[src/rtl/program_loader_if.sv]
// Byte-stream input and instruction-memory write bus of the program loader.
// The master modport belongs to the stream source, the slave modport to the loader.
interface program_loader_if #(
    parameter int ADDR_WIDTH = 10
);
    logic [7:0]            in_data;
    logic                  in_valid;
    logic                  in_ready;
    logic                  imem_we;
    logic [ADDR_WIDTH-1:0] imem_addr;
    logic [31:0]           imem_wdata;

    modport master (
        output in_data,
        output in_valid,
        input  in_ready,
        input  imem_we,
        input  imem_addr,
        input  imem_wdata
    );

    modport slave (
        input  in_data,
        input  in_valid,
        output in_ready,
        output imem_we,
        output imem_addr,
        output imem_wdata
    );
endinterface

[src/rtl/program_loader.sv]
// Framed byte-stream loader: assembles big-endian words, writes them to CS_RISC
// instruction memory and releases cpu_reset only after a frame with a good XOR checksum.
module program_loader #(
    parameter int ADDR_WIDTH = 10,
    parameter int MAX_WORDS  = 256
) (
    input  logic             clk,
    input  logic             reset,
    input  logic             start,
    program_loader_if.slave  bus,
    output logic             cpu_reset,
    output logic             done,
    output logic             error
);
    localparam int WIDX_W = $clog2(MAX_WORDS + 1);

    typedef enum logic [2:0] {
        ST_IDLE, ST_LEN_LO, ST_DATA, ST_CHECK, ST_DONE, ST_ERR
    } state_t;

    state_t                state_r, state_next_s;
    logic [7:0]            acc_r, acc_next_s;
    logic [15:0]           len_r, len_next_s;
    logic [1:0]            byte_cnt_r, byte_next_s;
    logic [WIDX_W-1:0]     word_cnt_r, word_next_s;
    logic [23:0]           shift_r, shift_next_s;
    logic                  we_r, we_next_s;
    logic [ADDR_WIDTH-1:0] addr_r, addr_next_s;
    logic [31:0]           wdata_r, wdata_next_s;
    logic                  in_ready_r, done_r, error_r, cpu_reset_r;
    logic                  accept_s;
    logic [15:0]           len_full_s;
    logic [WIDX_W-1:0]     word_inc_s;

    // Byte address of a word index, truncated to the memory address width.
    function automatic logic [ADDR_WIDTH-1:0] word_addr(input logic [WIDX_W-1:0] idx);
        logic [31:0] full;
        full = 32'(idx) << 2'd2;
        return full[ADDR_WIDTH-1:0];
    endfunction

    assign accept_s   = bus.in_valid && in_ready_r;
    assign len_full_s = {len_r[15:8], bus.in_data};
    assign word_inc_s = word_cnt_r + WIDX_W'(1);

    // Next-state and datapath update for every accepted byte.
    always_comb begin
        state_next_s = state_r;
        acc_next_s   = acc_r;
        len_next_s   = len_r;
        byte_next_s  = byte_cnt_r;
        word_next_s  = word_cnt_r;
        shift_next_s = shift_r;
        we_next_s    = 1'b0;
        addr_next_s  = addr_r;
        wdata_next_s = wdata_r;
        case (state_r)
            ST_IDLE: begin
                if (accept_s) begin
                    len_next_s   = {bus.in_data, 8'h00};
                    acc_next_s   = bus.in_data;
                    state_next_s = ST_LEN_LO;
                end else begin
                    state_next_s = ST_IDLE;
                end
            end
            ST_LEN_LO: begin
                if (accept_s) begin
                    len_next_s  = len_full_s;
                    acc_next_s  = acc_r ^ bus.in_data;
                    byte_next_s = 2'd0;
                    word_next_s = '0;
                    if (len_full_s == 16'd0) begin
                        state_next_s = ST_CHECK;
                    end else if (32'(len_full_s) > 32'(MAX_WORDS)) begin
                        state_next_s = ST_ERR;
                    end else begin
                        state_next_s = ST_DATA;
                    end
                end else begin
                    state_next_s = ST_LEN_LO;
                end
            end
            ST_DATA: begin
                if (accept_s) begin
                    acc_next_s   = acc_r ^ bus.in_data;
                    shift_next_s = {shift_r[15:0], bus.in_data};
                    byte_next_s  = byte_cnt_r + 2'd1;
                    if (byte_cnt_r == 2'd3) begin
                        we_next_s    = 1'b1;
                        wdata_next_s = {shift_r, bus.in_data};
                        addr_next_s  = word_addr(word_cnt_r);
                        word_next_s  = word_inc_s;
                        // The strobe lands on the same edge CHECK is entered, so the
                        // last word is in memory before the CHK byte can complete.
                        if (16'(word_inc_s) == len_r) begin
                            state_next_s = ST_CHECK;
                        end else begin
                            state_next_s = ST_DATA;
                        end
                    end else begin
                        state_next_s = ST_DATA;
                    end
                end else begin
                    state_next_s = ST_DATA;
                end
            end
            ST_CHECK: begin
                if (accept_s) begin
                    state_next_s = (bus.in_data == acc_r) ? ST_DONE : ST_ERR;
                end else begin
                    state_next_s = ST_CHECK;
                end
            end
            ST_DONE, ST_ERR: begin
                if (start) begin
                    state_next_s = ST_IDLE;
                    acc_next_s   = 8'h00;
                    len_next_s   = 16'h0000;
                    byte_next_s  = 2'd0;
                    word_next_s  = '0;
                    shift_next_s = 24'h000000;
                end else begin
                    state_next_s = state_r;
                end
            end
            default: begin
                state_next_s = ST_IDLE;
            end
        endcase
    end

    // State register.
    always_ff @(posedge clk or negedge reset) begin
        if (!reset) begin
            state_r <= ST_IDLE;
        end else begin
            state_r <= state_next_s;
        end
    end

    // Datapath and registered outputs, all derived from the next state.
    always_ff @(posedge clk or negedge reset) begin
        if (!reset) begin
            acc_r       <= 8'h00;
            len_r       <= 16'h0000;
            byte_cnt_r  <= 2'd0;
            word_cnt_r  <= '0;
            shift_r     <= 24'h000000;
            we_r        <= 1'b0;
            addr_r      <= '0;
            wdata_r     <= 32'h0000_0000;
            in_ready_r  <= 1'b0;
            done_r      <= 1'b0;
            error_r     <= 1'b0;
            cpu_reset_r <= 1'b1;
        end else begin
            acc_r       <= acc_next_s;
            len_r       <= len_next_s;
            byte_cnt_r  <= byte_next_s;
            word_cnt_r  <= word_next_s;
            shift_r     <= shift_next_s;
            we_r        <= we_next_s;
            addr_r      <= addr_next_s;
            wdata_r     <= wdata_next_s;
            in_ready_r  <= (state_next_s != ST_DONE) && (state_next_s != ST_ERR);
            done_r      <= (state_next_s == ST_DONE);
            error_r     <= (state_next_s == ST_ERR);
            cpu_reset_r <= (state_next_s != ST_DONE);
        end
    end

    assign bus.in_ready   = in_ready_r;
    assign bus.imem_we    = we_r;
    assign bus.imem_addr  = addr_r;
    assign bus.imem_wdata = wdata_r;
    assign cpu_reset      = cpu_reset_r;
    assign done           = done_r;
    assign error          = error_r;
endmodule
[src/flat_wrapper.sv]
// flat-port wrapper written by rule: the top's interface ports become plain ports
module program_loader_flat 
#(
    parameter int ADDR_WIDTH = 10,
    parameter int MAX_WORDS  = 256
)
  (clk, reset, start, cpu_reset, done, error, bus_in_data, bus_in_valid, bus_in_ready, bus_imem_we, bus_imem_addr, bus_imem_wdata);
  program_loader_if #(.ADDR_WIDTH(ADDR_WIDTH)) bus_i ();
  input  logic clk;
  input  logic reset;
  input  logic start;
  output logic cpu_reset;
  output logic done;
  output logic error;
  input wire logic [$bits(bus_i.in_data)-1:0] bus_in_data;
  input wire logic [$bits(bus_i.in_valid)-1:0] bus_in_valid;
  output wire logic [$bits(bus_i.in_ready)-1:0] bus_in_ready;
  output wire logic [$bits(bus_i.imem_we)-1:0] bus_imem_we;
  output wire logic [$bits(bus_i.imem_addr)-1:0] bus_imem_addr;
  output wire logic [$bits(bus_i.imem_wdata)-1:0] bus_imem_wdata;
  assign bus_i.in_data = bus_in_data;
  assign bus_i.in_valid = bus_in_valid;
  assign bus_in_ready = bus_i.in_ready;
  assign bus_imem_we = bus_i.imem_we;
  assign bus_imem_addr = bus_i.imem_addr;
  assign bus_imem_wdata = bus_i.imem_wdata;
  program_loader #(.ADDR_WIDTH(ADDR_WIDTH), .MAX_WORDS(MAX_WORDS)) u_core (.clk(clk), .reset(reset), .start(start), .bus(bus_i), .cpu_reset(cpu_reset), .done(done), .error(error));
endmodule
[config.mk]
export PLATFORM = asap7
export DESIGN_NAME = program_loader_flat
export DESIGN_NICKNAME = d
export VERILOG_FILES = /design/src/rtl/program_loader_if.sv /design/src/rtl/program_loader.sv /design/src/flat_wrapper.sv
export SDC_FILE = /design/constraint.sdc
export NUM_CORES = 1
export LEC_CHECK = 0
export ABC_AREA = 1
export CAP_MARGIN = 5
export CELL_PAD_IN_SITES_DETAIL_PLACEMENT = 1
export CELL_PAD_IN_SITES_GLOBAL_PLACEMENT = 2
export CORE_MARGIN = 1
export CORE_UTILIZATION = 24
export CORNER = BC
export DETAILED_ROUTE_END_ITERATION = 10
export DONT_BUFFER_PORTS = 1
export PLACE_DENSITY_LB_ADDON = 0.1
export SETUP_SLACK_MARGIN = 30.0
export SLEW_MARGIN = 20
export SYNTH_ARGS = -nofsm -noshare
export SYNTH_HDL_FRONTEND = slang
export SYNTH_SLANG_ARGS = --single-unit
[constraint.sdc]
# times in ps, capacitances in fF
create_clock -name clk -period 220 [get_ports clk]
set_clock_uncertainty 5 [all_clocks]
set_input_delay 55 -clock clk [delete_from_list [all_inputs] [get_ports clk]]
set_output_delay 55 -clock clk [all_outputs]
set_load 1 [all_outputs]
Yosys cells after proc, flatten, opt, wreduce, memory -nomap -nowiden:

Cells that the tools add are included.

* equal/unequal tests: 18
* $lt $le $gt $ge: 1
* bitwise logic cells: 2
* reduce and logical (&&, ||, !) cells: 18
* multiplexer cells: 34
* $add $sub $neg: 2

Operators by type and width (count)
* $mux W24: 2
* $pmux W16 S3: 1
* $pmux W24 S2: 1
* $mux W9: 4
* $mux W16: 2
* $mux W8: 4
* $pmux W9 S3: 1
* $pmux W8 S3: 1
* $eq A9 B16 Y1: 1
* $gt A16 B9 Y1 const B: 1
* $logic_not A16 Y1: 1
* $reduce_and A4 Y1: 4
* $mux W3: 5
* $pmux W3 S5: 1
* $eq A3 B3 Y1 const B: 4
* $ne A2 B1 Y1 const B: 5
* $add A9 B1 Y9 const B: 1
* $reduce_bool A3 Y1: 3
* $eq A8 B8 Y1: 1
* $mux W1: 8
* $xor A8 B8 Y8: 1
* $eq A3 B2 Y1 const B: 2
* $mux W2: 3
* $ne A3 B3 Y1 const B: 2
* other kinds (12): 16

* word-level logic and storage cells: 89
* output and inout bits: 47
* input port bits: 12
* bits in registers: 107

Depth between registers and ports, before layout:

Gate-level depths: netlist (run 1).

* depth in word-level cells: 8
* mapped depth: 12
* gate-level depth less buffers: 11

Worst setup path before layout (run 1):

OpenSTA, ideal clock, no wires.

* path kind: register to register
* start: reg u_core.state_r[2]
* end: reg u_core.acc_r[6]
* arrival: 210.5 ps
* setup time: 14.7 ps
* path buffers: 1
* path slack: -10.2 ps
* stages on the path, launching flop included: 11
* data required time: 200.3 ps
* cell sequence: DFFASRHQNx1 -> INVx1 -> NOR2x1 -> NAND2x2 -> INVx2 -> NOR2x1 -> OA211x2 -> OAI21x1 -> BUFx3 -> NAND2x1 -> OA21x2

* word-level cells in the longest chain between the ends: 4
* elaborated cells on any way between the ends: 13
* those cells by class: 7 x eq/ne; 1 x mux; 5 x reduce/logical

RTL lines
* start, declared: line program_loader.sv:21 `state_t state_r, state_next_s;`
* start signal, assigned: line program_loader.sv:138 `state_r <= state_next_s;`
* $eq A3 B1 Y1 (tied with other cells): line program_loader.sv:57 `case (state_r)`
* $reduce_or A2 Y1 (on tied branches)
* $ne A2 B1 Y1 (no source line) (tied with other cells)
* $reduce_and A4 Y1 (no source line)
* end signal, assigned: line program_loader.sv:158 `acc_r <= acc_next_s;`
* end, declared: line program_loader.sv:22 `logic [7:0] acc_r, acc_next_s;`

Several ways; a longest one is shown, not always the timed one.
A chain may end at the register's enable or synchronous reset.

Worst setup path in the final report (run 1):

* start: reg u_core.state_r[2]
* end: reg u_core.acc_r[5]

The elaborated chain is that of the path after synthesis.

==> results of run 1 <==
power breakdown:
| part | internal [mW] | leakage [nW] | switching [mW] |
|---|---|---|---|
| Sequential | 0.805 | 12.2 | 0.116 |
| Clock | 0.170 | 1.40 | 0.266 |
| Combinational | 0.698 | 46.4 | 0.739 |
Yosys cell counts, drive strengths merged, types with 8 or more instances:
library cell and count:
NOR2 78, BUF 26, AO32 25, AO22 8, OAI21 13, OA21 9, AO21 60, INV 114
AND2 9, AOI21 16, OAI22 8, AND3 20, DFFASRHQN 107, XNOR2 9, XOR2 11, NAND2 36
flip-flops by register name, summed over array words and instances, names as in the netlist:
register,count
u_core.done,1
u_core.bus.in_ready,1
u_core.len_r,16
u_core.byte_cnt_r,2
u_core.bus.imem_we,1
u_core.bus.imem_addr,8
u_core.bus.imem_wdata,32
u_core.cpu_reset,1
u_core.shift_r,24
u_core.error,1
u_core.acc_r,8
u_core.word_cnt_r,9
u_core.state_r,3
layer usage:
layer | part of all wire [%] | vias to the layer above
M1 | - | 2082
M2 | 40 | 3250
M3 | 52 | 171
M4 | 4.7 | 49
M5 | 2.5 | 0
M6 | 0 | 0
M7 | 0 | -
kinds of logic (layout without fill, tap and decap cells):
kind of cell | after synthesis | after routing | share of synthesized area, %
XOR/XNOR | 20 | 20 | 3.96
buffers and inverters | 140 | 225 | 8.76
AND/OR/NAND/NOR | 158 | 159 | 18.8
other | 2 | 109 | 0.108
flip-flops | 107 | 107 | 49.9
AO/OA/AOI/OAI | 142 | 142 | 18.5
final timing paths:
kind                                            to  depth (start not counted)
max                                u_core.acc_r[5]                         10
min in group asynchronous          u_core.acc_r[5]                          2
max in group asynchronous  u_core.bus.imem_addr[9]                          2
max reg2reg                        u_core.acc_r[5]                         10
min                                u_core.len_r[5]                          2
min reg2reg                   u_core.byte_cnt_r[1]                          1
metrics by stage:
step           setup WS (ps)  power [mW]
2_1_floorplan          -9.81        1.90
3_3_place_gp            8.98        2.08
3_5_place_dp            7.45        2.09
4_1_cts                 8.12        2.72
5_1_grt                0.386        2.91
6_report                9.44        2.79
worst max-delay path: stages (launching register included):
cell and delay [ps]:
DFFASRHQNx1 46, INVx1 11, BUFx3 14, BUFx3 12, AND3x4 20, INVx4 8, OA211x2 21, OAI21x1 13
BUFx3 21, NAND2x1 9, OA21x2 17
what timing repair did:
action / CTS / global route
endpoints found under the setup margin: 104 / 106
pin swaps: 35 / 32
hold buffers: 9 / 1
setup buffers: 25 / 13
cloned: 11 / 4
hold endpoints to repair: 123 / 2
cell type report:
cell class / instances / share of cell area, %
clock buffers: 12 / 1.34
repair buffers: 93 / 10.7
repair inverters: 2 / 0.126
inverters: 114 / 5.09
well taps: 134 / 3.75
clock inverters: 4 / 0.364
multi-input cells: 321 / 35.2
tie cells: 109 / 4.57
flip-flops and latches: 107 / 38.9
==> results.md, run 1 <==
| Parameter | This run |
|---|---|
| Storage element area | 40.6 sq um |
| M3 Track Usage GR | 13.3% |
| Clock tree from TritonCTS | built |
| Final design area excluding fillers | 104 sq um |
| Lkg Pwr | 60.1 nW |
| Status | finished, final reports clean |
| Number of fill cells in the layout | 1780 |
| Worst slack on hold paths | 4.07 ps |
| Part of the cycle the worst path needs | 95.7% |
| Seq/Total Area, Yosys | 49.9% |
| DPL Wire Length | 1350 um |
| First-pass GRT wire length | 3130 um |
| Non-filler instance count after layout | 896 |
| Clock-pin transition on the worst setup and hold timing paths | 26 ps |
| Number of diodes added for antenna fixing | 0 |
| CTS HTree Levels | 3 |
| Origin of the worst min-delay path | bus_in_data[5] |
| Maximum VDD drop | 0.00560 V |
| Endpoints failing hold | 0 |
| Placer congestion estimate | 0.531 |
| Routed WL per cell | 2.36 um |
| Grt total ovfl | 0 |
| Core outline area | 332 sq um |
| Total area of multi-input combinational cells | 36.7 sq um |
| First-pass detailed-route iteration total | 3 |
| Rel. slew slack | 25.8% |
| Reg-to-reg slack, setup | 9 ps |
| Critical Path Fanout Max | 6 |
| HP Class | input port to register |
| Netlist area before placement | 81.4 sq um |
| Setup tns final | 0 ps |
| Top library cells by usage in the layout, fill and taps aside | DFFASRHQNx1, TIEHIx1, INVx1, AO21x1, BUFx3 |
| Number of max-slew violations in the final report | 0 |
| Primary flip-flop cell chosen by synthesis mapping | DFFASRHQNx1 |
| Number of storage elements in the synthesis netlist | 107 |
| Buffer cell driving the clock tree root | BUFx4 |
| Height of the die | 20.4 um |
| Data required time at the worst endpoint | 254 ps |
| Initial standard-cell utilization of the core | 24.5% |
| Starting DRC count in detailed routing | 106 |
| Worst slew pin tran | 238 ps |
| Detail Route Antenna Nets | 0 |
| Vias in the first global route | 5313 |
| Critical Path End Type | register |
| Power density of the placed cells | 26800 nW/um^2 |
| Most Crowded Layer GR | M2 |
| DRC Markers | 0 |
| M4 layer wire length in the routed design | 100 um |
| Proportion of netlist area held by the largest area contributor | 49.9% |
| Count of nets after finishing | 769 |
| Fraction of final layout cells with drive strength greater than 1 | 28.5% |
| Max Cap Viol | 0 |
| Cell type with the highest aggregate area in the netlist | DFFASRHQNx1 |
| Longest Clk Path Bufs | 2 |
| Kind of critical path | register to register |
| Via count | 5552 |
| Routed length on M3 | 1110 um |
| Final wirelength | 2110 um |
| Final core utilization | 31.4% |
| Worst Setup SP | u_core.state_r[2] |
| Setup Viol. Count Final | 0 |
| Arrival time reported for the critical path endpoint | 245 ps |
| Number of top-level design ports | 59 |
| Total die area | 417 sq um |
| Average instance area after synthesis | 0.143 sq um |
| Area after detailed placement | 91.4 sq um |
| Overall routing resource usage | 6.22% |
| Input/output buffers | 0 |
| Sinks on the clock net | 107 |
| RSZ-0062 raised after global routing | true |
| Maximum number of pins on one net before global-route repair | 108 |
| Die width | 20.4 um |
| Core Rows | 67 |
| Inserted Clock Buffers | 9 |
| M2 Usage GRT | 13.6% |
| Kind of start point of the critical path | register |
| Worst r2r src | u_core.state_r[2] |
| Final worst path period need | 211 ps |
| Post-route M2 wirelength | 853 um |
| M4 track demand over resource in global routing | 1.41% |
| # placed instances | 817 |
| Yosys cell types | 34 |
| Vias per cell | 6.20 |
| Fraction of registers with async set/reset | 100% |
| Largest cells by area after synthesis | DFFASRHQNx1, NOR2x1, AO21x1 |
| Area delta synth->final | 28.2% |
| Worst-Skew Late Latency | 54 ps |
| Synth Instances | 569 |
| Highest attainable clock frequency | 4.75 GHz |
| Count of synthesis-stage warnings from yosys | 1 |
Note: power is estimated with default switching activity, not from simulation.
==> run 2, diff against run 1 <==
==> constraint.sdc (replaced) <==
# times in ps, capacitances in fF
create_clock -name clk -period 200 [get_ports clk]
set_clock_uncertainty 5 [all_clocks]
set_input_delay 50 -clock clk [delete_from_list [all_inputs] [get_ports clk]]
set_output_delay 50 -clock clk [all_outputs]
set_load 1 [all_outputs]
==> run 2 against run 1 <==
The run now ends with negative setup slack unresolved. Worst setup slack worse by 24 ps. Die area stayed put. Total power is 15% higher. Register-to-register slack worse by 24 ps. Wire length is 5.9% higher. Sequential power is 9% higher. Final area is 6.4% higher. Non-clock buffer count is 68 higher. First-iteration DRC count is 5.7% higher. Largest cell class unchanged. Critical endpoint is now u_core.error. Via count is 7.4% higher. Global-route usage is 0.43 points higher.
==> results.md, run 2 (synthesis results as in run 1) <==
| Parameter | This run | Change |
|---|---|---|
| Status | finished with violations | was finished, final reports clean |
| Violated checks | negative setup slack |  |
| Sinks on the clock net | 107 | unchanged |
| Placer congestion estimate | 0.547 | was 0.531 |
| Origin of the worst min-delay path | bus_in_data[6] | was bus_in_data[5] |
| First-pass GRT wire length | 3330 um | was 3130 um |
| Non-filler instance count after layout | 964 | was 896 |
| First-pass detailed-route iteration total | 3 | unchanged |
| Data required time at the worst endpoint | 234 ps | was 254 ps |
| Area delta synth->final | 36.4% | was 28.2% |
| Post-route M2 wirelength | 901 um | was 853 um |
| Starting DRC count in detailed routing | 112 | was 106 |
| Setup Viol. Count Final | 75 | was 0 |
| Maximum VDD drop | 0.00608 V | was 0.00560 V |
| Part of the cycle the worst path needs | 108% | was 95.7% |
| Reg2Reg Depth | 9 | was 10 |
| HP Class | input port to register | unchanged |
| Setup slack of the critical path after layout | -15.0 ps | was 9.44 ps |
| Routed WL per cell | 2.32 um | was 2.36 um |
| Number of fill cells in the layout | 1858 | was 1780 |
| DRC Markers | 0 | unchanged |
| Number of flip-flops under the largest register name | 32 | unchanged |
| Critical Path End Type | register | unchanged |
| Reg-to-reg slack, setup | -15 ps | was 9 ps |
| Kind of critical path | register to register | unchanged |
| Height of the die | 20.4 um | unchanged |
| Worst-Skew Late Latency | 53 ps | was 54 ps |
| Number of buffers and inverters on the critical path | 0 | was 5 |
| Worst hold path stage count | 2 | unchanged |
| Inserted Clock Buffers | 9 | unchanged |
| Number of max-slew violations in the final report | 0 | unchanged |
| Final wirelength | 2240 um | was 2110 um |
| Maximum number of pins on one net before global-route repair | 108 | unchanged |
| Endpoints failing hold | 0 | unchanged |
| End of the worst hold path | u_core.len_r[14] | was u_core.len_r[5] |
| Final design area excluding fillers | 111 sq um | was 104 sq um |
| Arrival time reported for the critical path endpoint | 249 ps | was 245 ps |
| RSZ-0062 raised after global routing | true | unchanged |
| # placed instances | 851 | was 817 |
| Critical-path cell with the highest stage delay | DFFASRHQNx1 | unchanged |
| M4 layer wire length in the routed design | 87 um | was 100 um |
| Number of diodes added for antenna fixing | 0 | unchanged |
| Count of nets after finishing | 837 | was 769 |
| Worst slew pin tran | 230 ps | was 238 ps |
| Total die area | 417 sq um | unchanged |
| Grt total ovfl | 0 | unchanged |
| Setup tns final | -565 ps | was 0 ps |
| Place WS | -14.3 ps | was 7.45 ps |
| Core Rows | 67 | unchanged |
| Power density of the placed cells | 28900 nW/um^2 | was 26800 nW/um^2 |
| Number of top-level design ports | 59 | unchanged |
| Die width | 20.4 um | unchanged |
| Core outline area | 332 sq um | unchanged |
| Final core utilization | 33.4% | was 31.4% |
| Detail Route Antenna Nets | 0 | unchanged |
| Rel. slew slack | 28.0% | was 25.8% |
| Via count | 5965 | was 5552 |
| DPL Wire Length | 1390 um | was 1350 um |
| Clock tree from TritonCTS | built | unchanged |
| CP cell instances | NOR2x2, NAND3x2, NOR2x2, NAND2x2, XOR2x2, NAND2x1, AOI21x1, NAND2x1, AOI21x1 | was INVx1, BUFx3, BUFx3, AND3x4, INVx4, OA211x2, OAI21x1, BUFx3, NAND2x1, OA21x2 |
| Input/output buffers | 0 | unchanged |
| Top library cells by usage in the layout, fill and taps aside | DFFASRHQNx1, TIEHIx1, INVx1, BUFx3, AO21x1 | was DFFASRHQNx1, TIEHIx1, INVx1, AO21x1, BUFx3 |
| Overall routing resource usage | 6.64% | was 6.22% |
| Routed length on M3 | 1190 um | was 1110 um |
| CTS HTree Levels | 3 | unchanged |
| Fraction of final layout cells with drive strength greater than 1 | 35.7% | was 28.5% |
| Vias per cell | 6.19 | was 6.20 |
| Initial standard-cell utilization of the core | 24.5% | unchanged |
| Highest attainable clock frequency | 4.65 GHz | was 4.75 GHz |
| Slowest cell delay on critical path | 52 ps | was 46 ps |
| Lkg Pwr | 68.6 nW | was 60.1 nW |
| Max Cap Viol | 0 | unchanged |
| Highest metal used | M5 | unchanged |
| Buffer cell driving the clock tree root | BUFx4 | unchanged |
| Worst Setup SP | u_core.word_cnt_r[2] | was u_core.state_r[2] |
| Clock-pin transition on the worst setup and hold timing paths | 25 ps | was 26 ps |
| Crit Reg-Reg Endpoint | u_core.error | was u_core.acc_r[5] |
| Worst r2r src | u_core.word_cnt_r[2] | was u_core.state_r[2] |
| Longest Clk Path Bufs | 2 | unchanged |
| Crit path max-delay family | simple AND/OR/NAND/NOR gates | was buffers and inverters |
| Final worst path period need | 215 ps | was 211 ps |
| Kind of start point of the critical path | register | unchanged |
| Area after detailed placement | 94.3 sq um | was 91.4 sq um |
| Critical Path Fanout Max | 4 | was 6 |
| Total power | 3.20 mW | was 2.79 mW |
| Vias in the first global route | 5657 | was 5313 |
| Worst slack on hold paths | 3.39 ps | was 4.07 ps |
==> run 2: changes by cell type in the layout (fill, tap and decap cells not counted), moves of 8 or more <==
cell	change
BUFx2	+12
NOR2x2	+9
BUFx6f	+8
NOR2x1	-9
BUFx3	+52
==> run 2: metal layers <==
metal  GRT usage [%]  vias to the layer above
M3              14.4                      205
M5              1.82                        0
M2              14.7                     3489
M6                 0                        0
M7                 0                        -
M1                 -                     2219
M4              1.24                       52
==> run 2: worst max path at each step <==
stage / to / slack, ps / cells after the start
after floorplan: u_core.acc_r[6] / -30 / 10
after global placement: u_core.acc_r[6] / -13 / 8
after detailed placement: u_core.acc_r[6] / -14 / 8
after CTS: u_core.error / -11 / 10
after global routing: u_core.done / -24 / 12
final: u_core.error / -15 / 9
==> run 2: final cells by class <==
type	instances	area [sq um]	share of cell area [%]
Inverter	114	5.34	4.81
Multi-Input combinational cell	321	37.3	33.6
Timing Repair Buffer	161	17.3	15.6
Tie cell	109	4.77	4.30
Sequential cell	107	40.6	36.6
Clock buffer	12	1.24	1.12
Timing Repair inverter	2	0.190	0.171
Clock inverter	4	0.394	0.355
Tap cell	134	3.91	3.52
==> run 2: power by group <==
part | internal, mW | total (mW) | switching, mW
sequential | 0.885 | 1.00 | 0.118
combinational | 0.878 | 1.74 | 0.866
clock | 0.160 | 0.457 | 0.297
total | 1.92 | 3.20 | 1.28
==> run 2: repair_timing <==
action / 4_1_cts / 5_1_grt
hold buffers: 17 / 4
pin swaps: 36 / 50
setup buffers: 42 / 18
endpoints found under the hold margin: 124 / 4
cloned: 15 / 1
setup endpoints to repair: 130 / 148
==> run 3, diff against run 2 <==
==> constraint.sdc (replaced) <==
# times in ps, capacitances in fF
create_clock -name clk -period 275 [get_ports clk]
set_clock_uncertainty 5 [all_clocks]
set_input_delay 68.75 -clock clk [delete_from_list [all_inputs] [get_ports clk]]
set_output_delay 68.75 -clock clk [all_outputs]
set_load 1 [all_outputs]
==> run 3 against run 2 <==
The run now ends clean. Non-clock buffer count is 142 lower. Wire length is 12% lower. Final area is 18% lower. Register-to-register slack better by 55 ps. Via count is 12% lower. Die area stayed put. Critical path depth is 2 lower. First-iteration DRC count is 21% lower. Global-route usage is 0.76 points lower. Critical path type unchanged. Largest cell class unchanged.
==> results.md, run 3 (synthesis results as in run 1) <==
| Parameter | This run | Change |
|---|---|---|
| Starting DRC count in detailed routing | 88 | was 112 |
| Number of flip-flops under the largest register name | 32 | unchanged |
| Storage element area | 40.6 sq um | unchanged |
| Top library cells by usage in the layout, fill and taps aside | INVx1, DFFASRHQNx1, TIEHIx1, NOR2x1, AO21x1 | was DFFASRHQNx1, TIEHIx1, INVx1, BUFx3, AO21x1 |
| Clock tree from TritonCTS | built | unchanged |
| Input/output buffers | 0 | unchanged |
| Count of cell instances traversed by the critical path | 7 | was 9 |
| Number of max-slew violations in the final report | 0 | unchanged |
| Buffer cell driving the clock tree root | BUFx4 | unchanged |
| Power share of the sequential group | 37.9% | was 31.3% |
| Most common cell on crit path | BUFx3 |  |
| Area after detailed placement | 88.6 sq um | was 94.3 sq um |
| Slowest cell delay on critical path | 46 ps | was 52 ps |
| Core Rows | 67 | unchanged |
| Vias in the first global route | 4986 | was 5657 |
| Inserted Clock Buffers | 9 | unchanged |
| Vias per cell | 6.40 | was 6.19 |
| Routed length on M3 | 981 um | was 1190 um |
| Worst slew pin tran | 226 ps | was 230 ps |
| Critical Path Fanout Max | 10 | was 4 |
| DRC Markers | 0 | unchanged |
| Count of nets after finishing | 693 | was 837 |
| CTS HTree Levels | 3 | unchanged |
| Final design area excluding fillers | 91.4 sq um | was 111 sq um |
| Total die area | 417 sq um | unchanged |
| First-pass detailed-route iteration total | 4 | was 3 |
| Reg2Reg Depth | 7 | was 9 |
| Kind of start point of the critical path | register | unchanged |
| Final wirelength | 1960 um | was 2240 um |
| Pint | 1.13 mW | was 1.92 mW |
| Total power | 1.93 mW | was 3.20 mW |
| Sinks on the clock net | 107 | unchanged |
| Critical-path cell with the highest stage delay | DFFASRHQNx1 | unchanged |
| Post-route M2 wirelength | 830 um | was 901 um |
| Overall routing resource usage | 5.89% | was 6.64% |
| Kind of critical path | register to register | unchanged |
| Worst-Skew Late Latency | 52 ps | was 53 ps |
| Initial standard-cell utilization of the core | 24.5% | unchanged |
| M4 layer wire length in the routed design | 93 um | was 87 um |
| RSZ-0062 raised after global routing | false | was true |
| Setup tns final | 0 ps | was -565 ps |
| Number of top-level design ports | 59 | unchanged |
| Via count | 5247 | was 5965 |
| HP Class | input port to asynchronous set/reset pin | was input port to register |
| Status | finished, final reports clean | was finished with violations |
| Part of the cycle the worst path needs | 85.6% | was 108% |
| Endpoints failing hold | 0 | unchanged |
| Maximum VDD drop | 0.00327 V | was 0.00608 V |
| Fraction of final layout cells with drive strength greater than 1 | 12.5% | was 35.7% |
| Area delta synth->final | 12.3% | was 36.4% |
| CP cell instances | BUFx3, AND3x1, NAND2x1, OA211x2, OAI21x1, BUFx3, OA21x2 | was NOR2x2, NAND3x2, NOR2x2, NAND2x2, XOR2x2, NAND2x1, AOI21x1, NAND2x1, AOI21x1 |
| First-pass GRT wire length | 2960 um | was 3330 um |
| Reg-to-reg slack, setup | 40 ps | was -15 ps |
| Most frequent standard cell in the layout excluding fill and tap cells | INVx1 |  |
| Routed WL per cell | 2.39 um | was 2.32 um |
| Data required time at the worst endpoint | 310 ps | was 234 ps |
| Worst r2r src | u_core.state_r[2] | was u_core.word_cnt_r[2] |
| Maximum number of pins on one net before global-route repair | 82 | was 108 |
| Clock-pin transition on the worst setup and hold timing paths | 24 ps | was 25 ps |
| Number of fill cells in the layout | 1755 | was 1858 |
| Highest metal used | M5 | unchanged |
| Total area of multi-input combinational cells | 33.8 sq um | was 37.3 sq um |
| Core outline area | 332 sq um | unchanged |
| Height of the die | 20.4 um | unchanged |
| Critical Path End Type | register | unchanged |
| Longest Clk Path Bufs | 2 | unchanged |
| Crit path max-delay family | compound AO/OA/AOI/OAI gates | was simple AND/OR/NAND/NOR gates |
| Final worst path period need | 235 ps | was 215 ps |
| Combinational Power Share | 45.3% | was 54.4% |
| Net switching power | 0.798 mW | was 1.28 mW |
| Number of diodes added for antenna fixing | 0 | unchanged |
| Detail Route Antenna Nets | 0 | unchanged |
| Fraction of power consumed by the clock network | 16.8% | was 14.3% |
| Crit Reg-Reg Endpoint | u_core.acc_r[2] | was u_core.error |
| Number of buffers and inverters on the critical path | 2 | was 0 |
| Power density of the placed cells | 21100 nW/um^2 | was 28900 nW/um^2 |
| Placer congestion estimate | 0.540 | was 0.547 |
| Highest attainable clock frequency | 4.25 GHz | was 4.65 GHz |
| DPL Wire Length | 1330 um | was 1390 um |
| Switching part of the total | 41.4% | was 40.0% |
| Rel. slew slack | 29.5% | was 28.0% |
| Arrival time reported for the critical path endpoint | 270 ps | was 249 ps |
| Die width | 20.4 um | unchanged |
| Grt total ovfl | 0 | unchanged |
| Setup Viol. Count Final | 0 | was 75 |
| Max Cap Viol | 0 | unchanged |
| Lkg Pwr | 43.1 nW | was 68.6 nW |
[run 3: cell count changes in the layout (fill, tap and decap cells not counted), sizes merged]
cell   delta
INV       -3
BUF     -141
OAI21     +1
NOR2      -1
[run 3: how the worst max path moves through the flow]
| stage | from | end | slack (ps) |
|---|---|---|---|
| after floorplan | u_core.state_r[2] | u_core.acc_r[6] | 45 |
| after global placement | bus_in_valid | u_core.acc_r[6] | 32 |
| after detailed placement | u_core.state_r[1] | u_core.acc_r[5] | 26 |
| after CTS | u_core.word_cnt_r[3] | u_core.error | 35 |
| after global routing | u_core.state_r[2] | u_core.shift_r[11] | 31 |
| final | u_core.state_r[2] | u_core.acc_r[2] | 40 |
[run 3: timing repair]
action,CTS,global route
cloned,1,0
setup endpoints to repair,10,3
setup buffers,8,1
endpoints found under the hold margin,25,0
gates resized for setup,0,1
pin swaps,1,0
hold buffers,2,0
[run 3: power groups by stage]
| stage | Clock, mW | Sequential (mW) | Combinational, mW |
|---|---|---|---|
| 4_1_cts | 0.336 | 0.732 | 0.880 |
| 6_report | 0.324 | 0.731 | 0.873 |
| 5_1_grt | 0.353 | 0.740 | 0.919 |
| 2_1_floorplan | 0 | 0.735 | 0.758 |
| 3_3_place_gp | 0 | 0.748 | 0.835 |
| 3_5_place_dp | 0 | 0.748 | 0.847 |
[run 3: routing by layer]
layer,vias up,global-route usage [%]
M7,-,0
M6,0,0
M5,0,1.69
M4,47,1.51
M3,178,12.1
M2,3089,13.3
M1,1933,-
[run 3: stage by stage]
step	std cells	util [%]	hold slack, ps	worst slack (ps)
finish	820	27.5	4.65	39.6
global route	820	27.5	4.93	31.4
CTS	819	27.5	0.431	34.7
detailed placement	792	26.7	36.4	26.1
global placement	792	26.7	36.6	31.9
floorplan	676	-	34.2	44.8
[run 3: area by class of cell]
class	count	area share, %
clock inverter	3	0.303
tie	109	5.22
multi-input combinational	321	36.9
inverter	114	5.52
tap	134	4.28
timing repair buffer	19	1.91
clock buffer	13	1.44
sequential	107	44.4
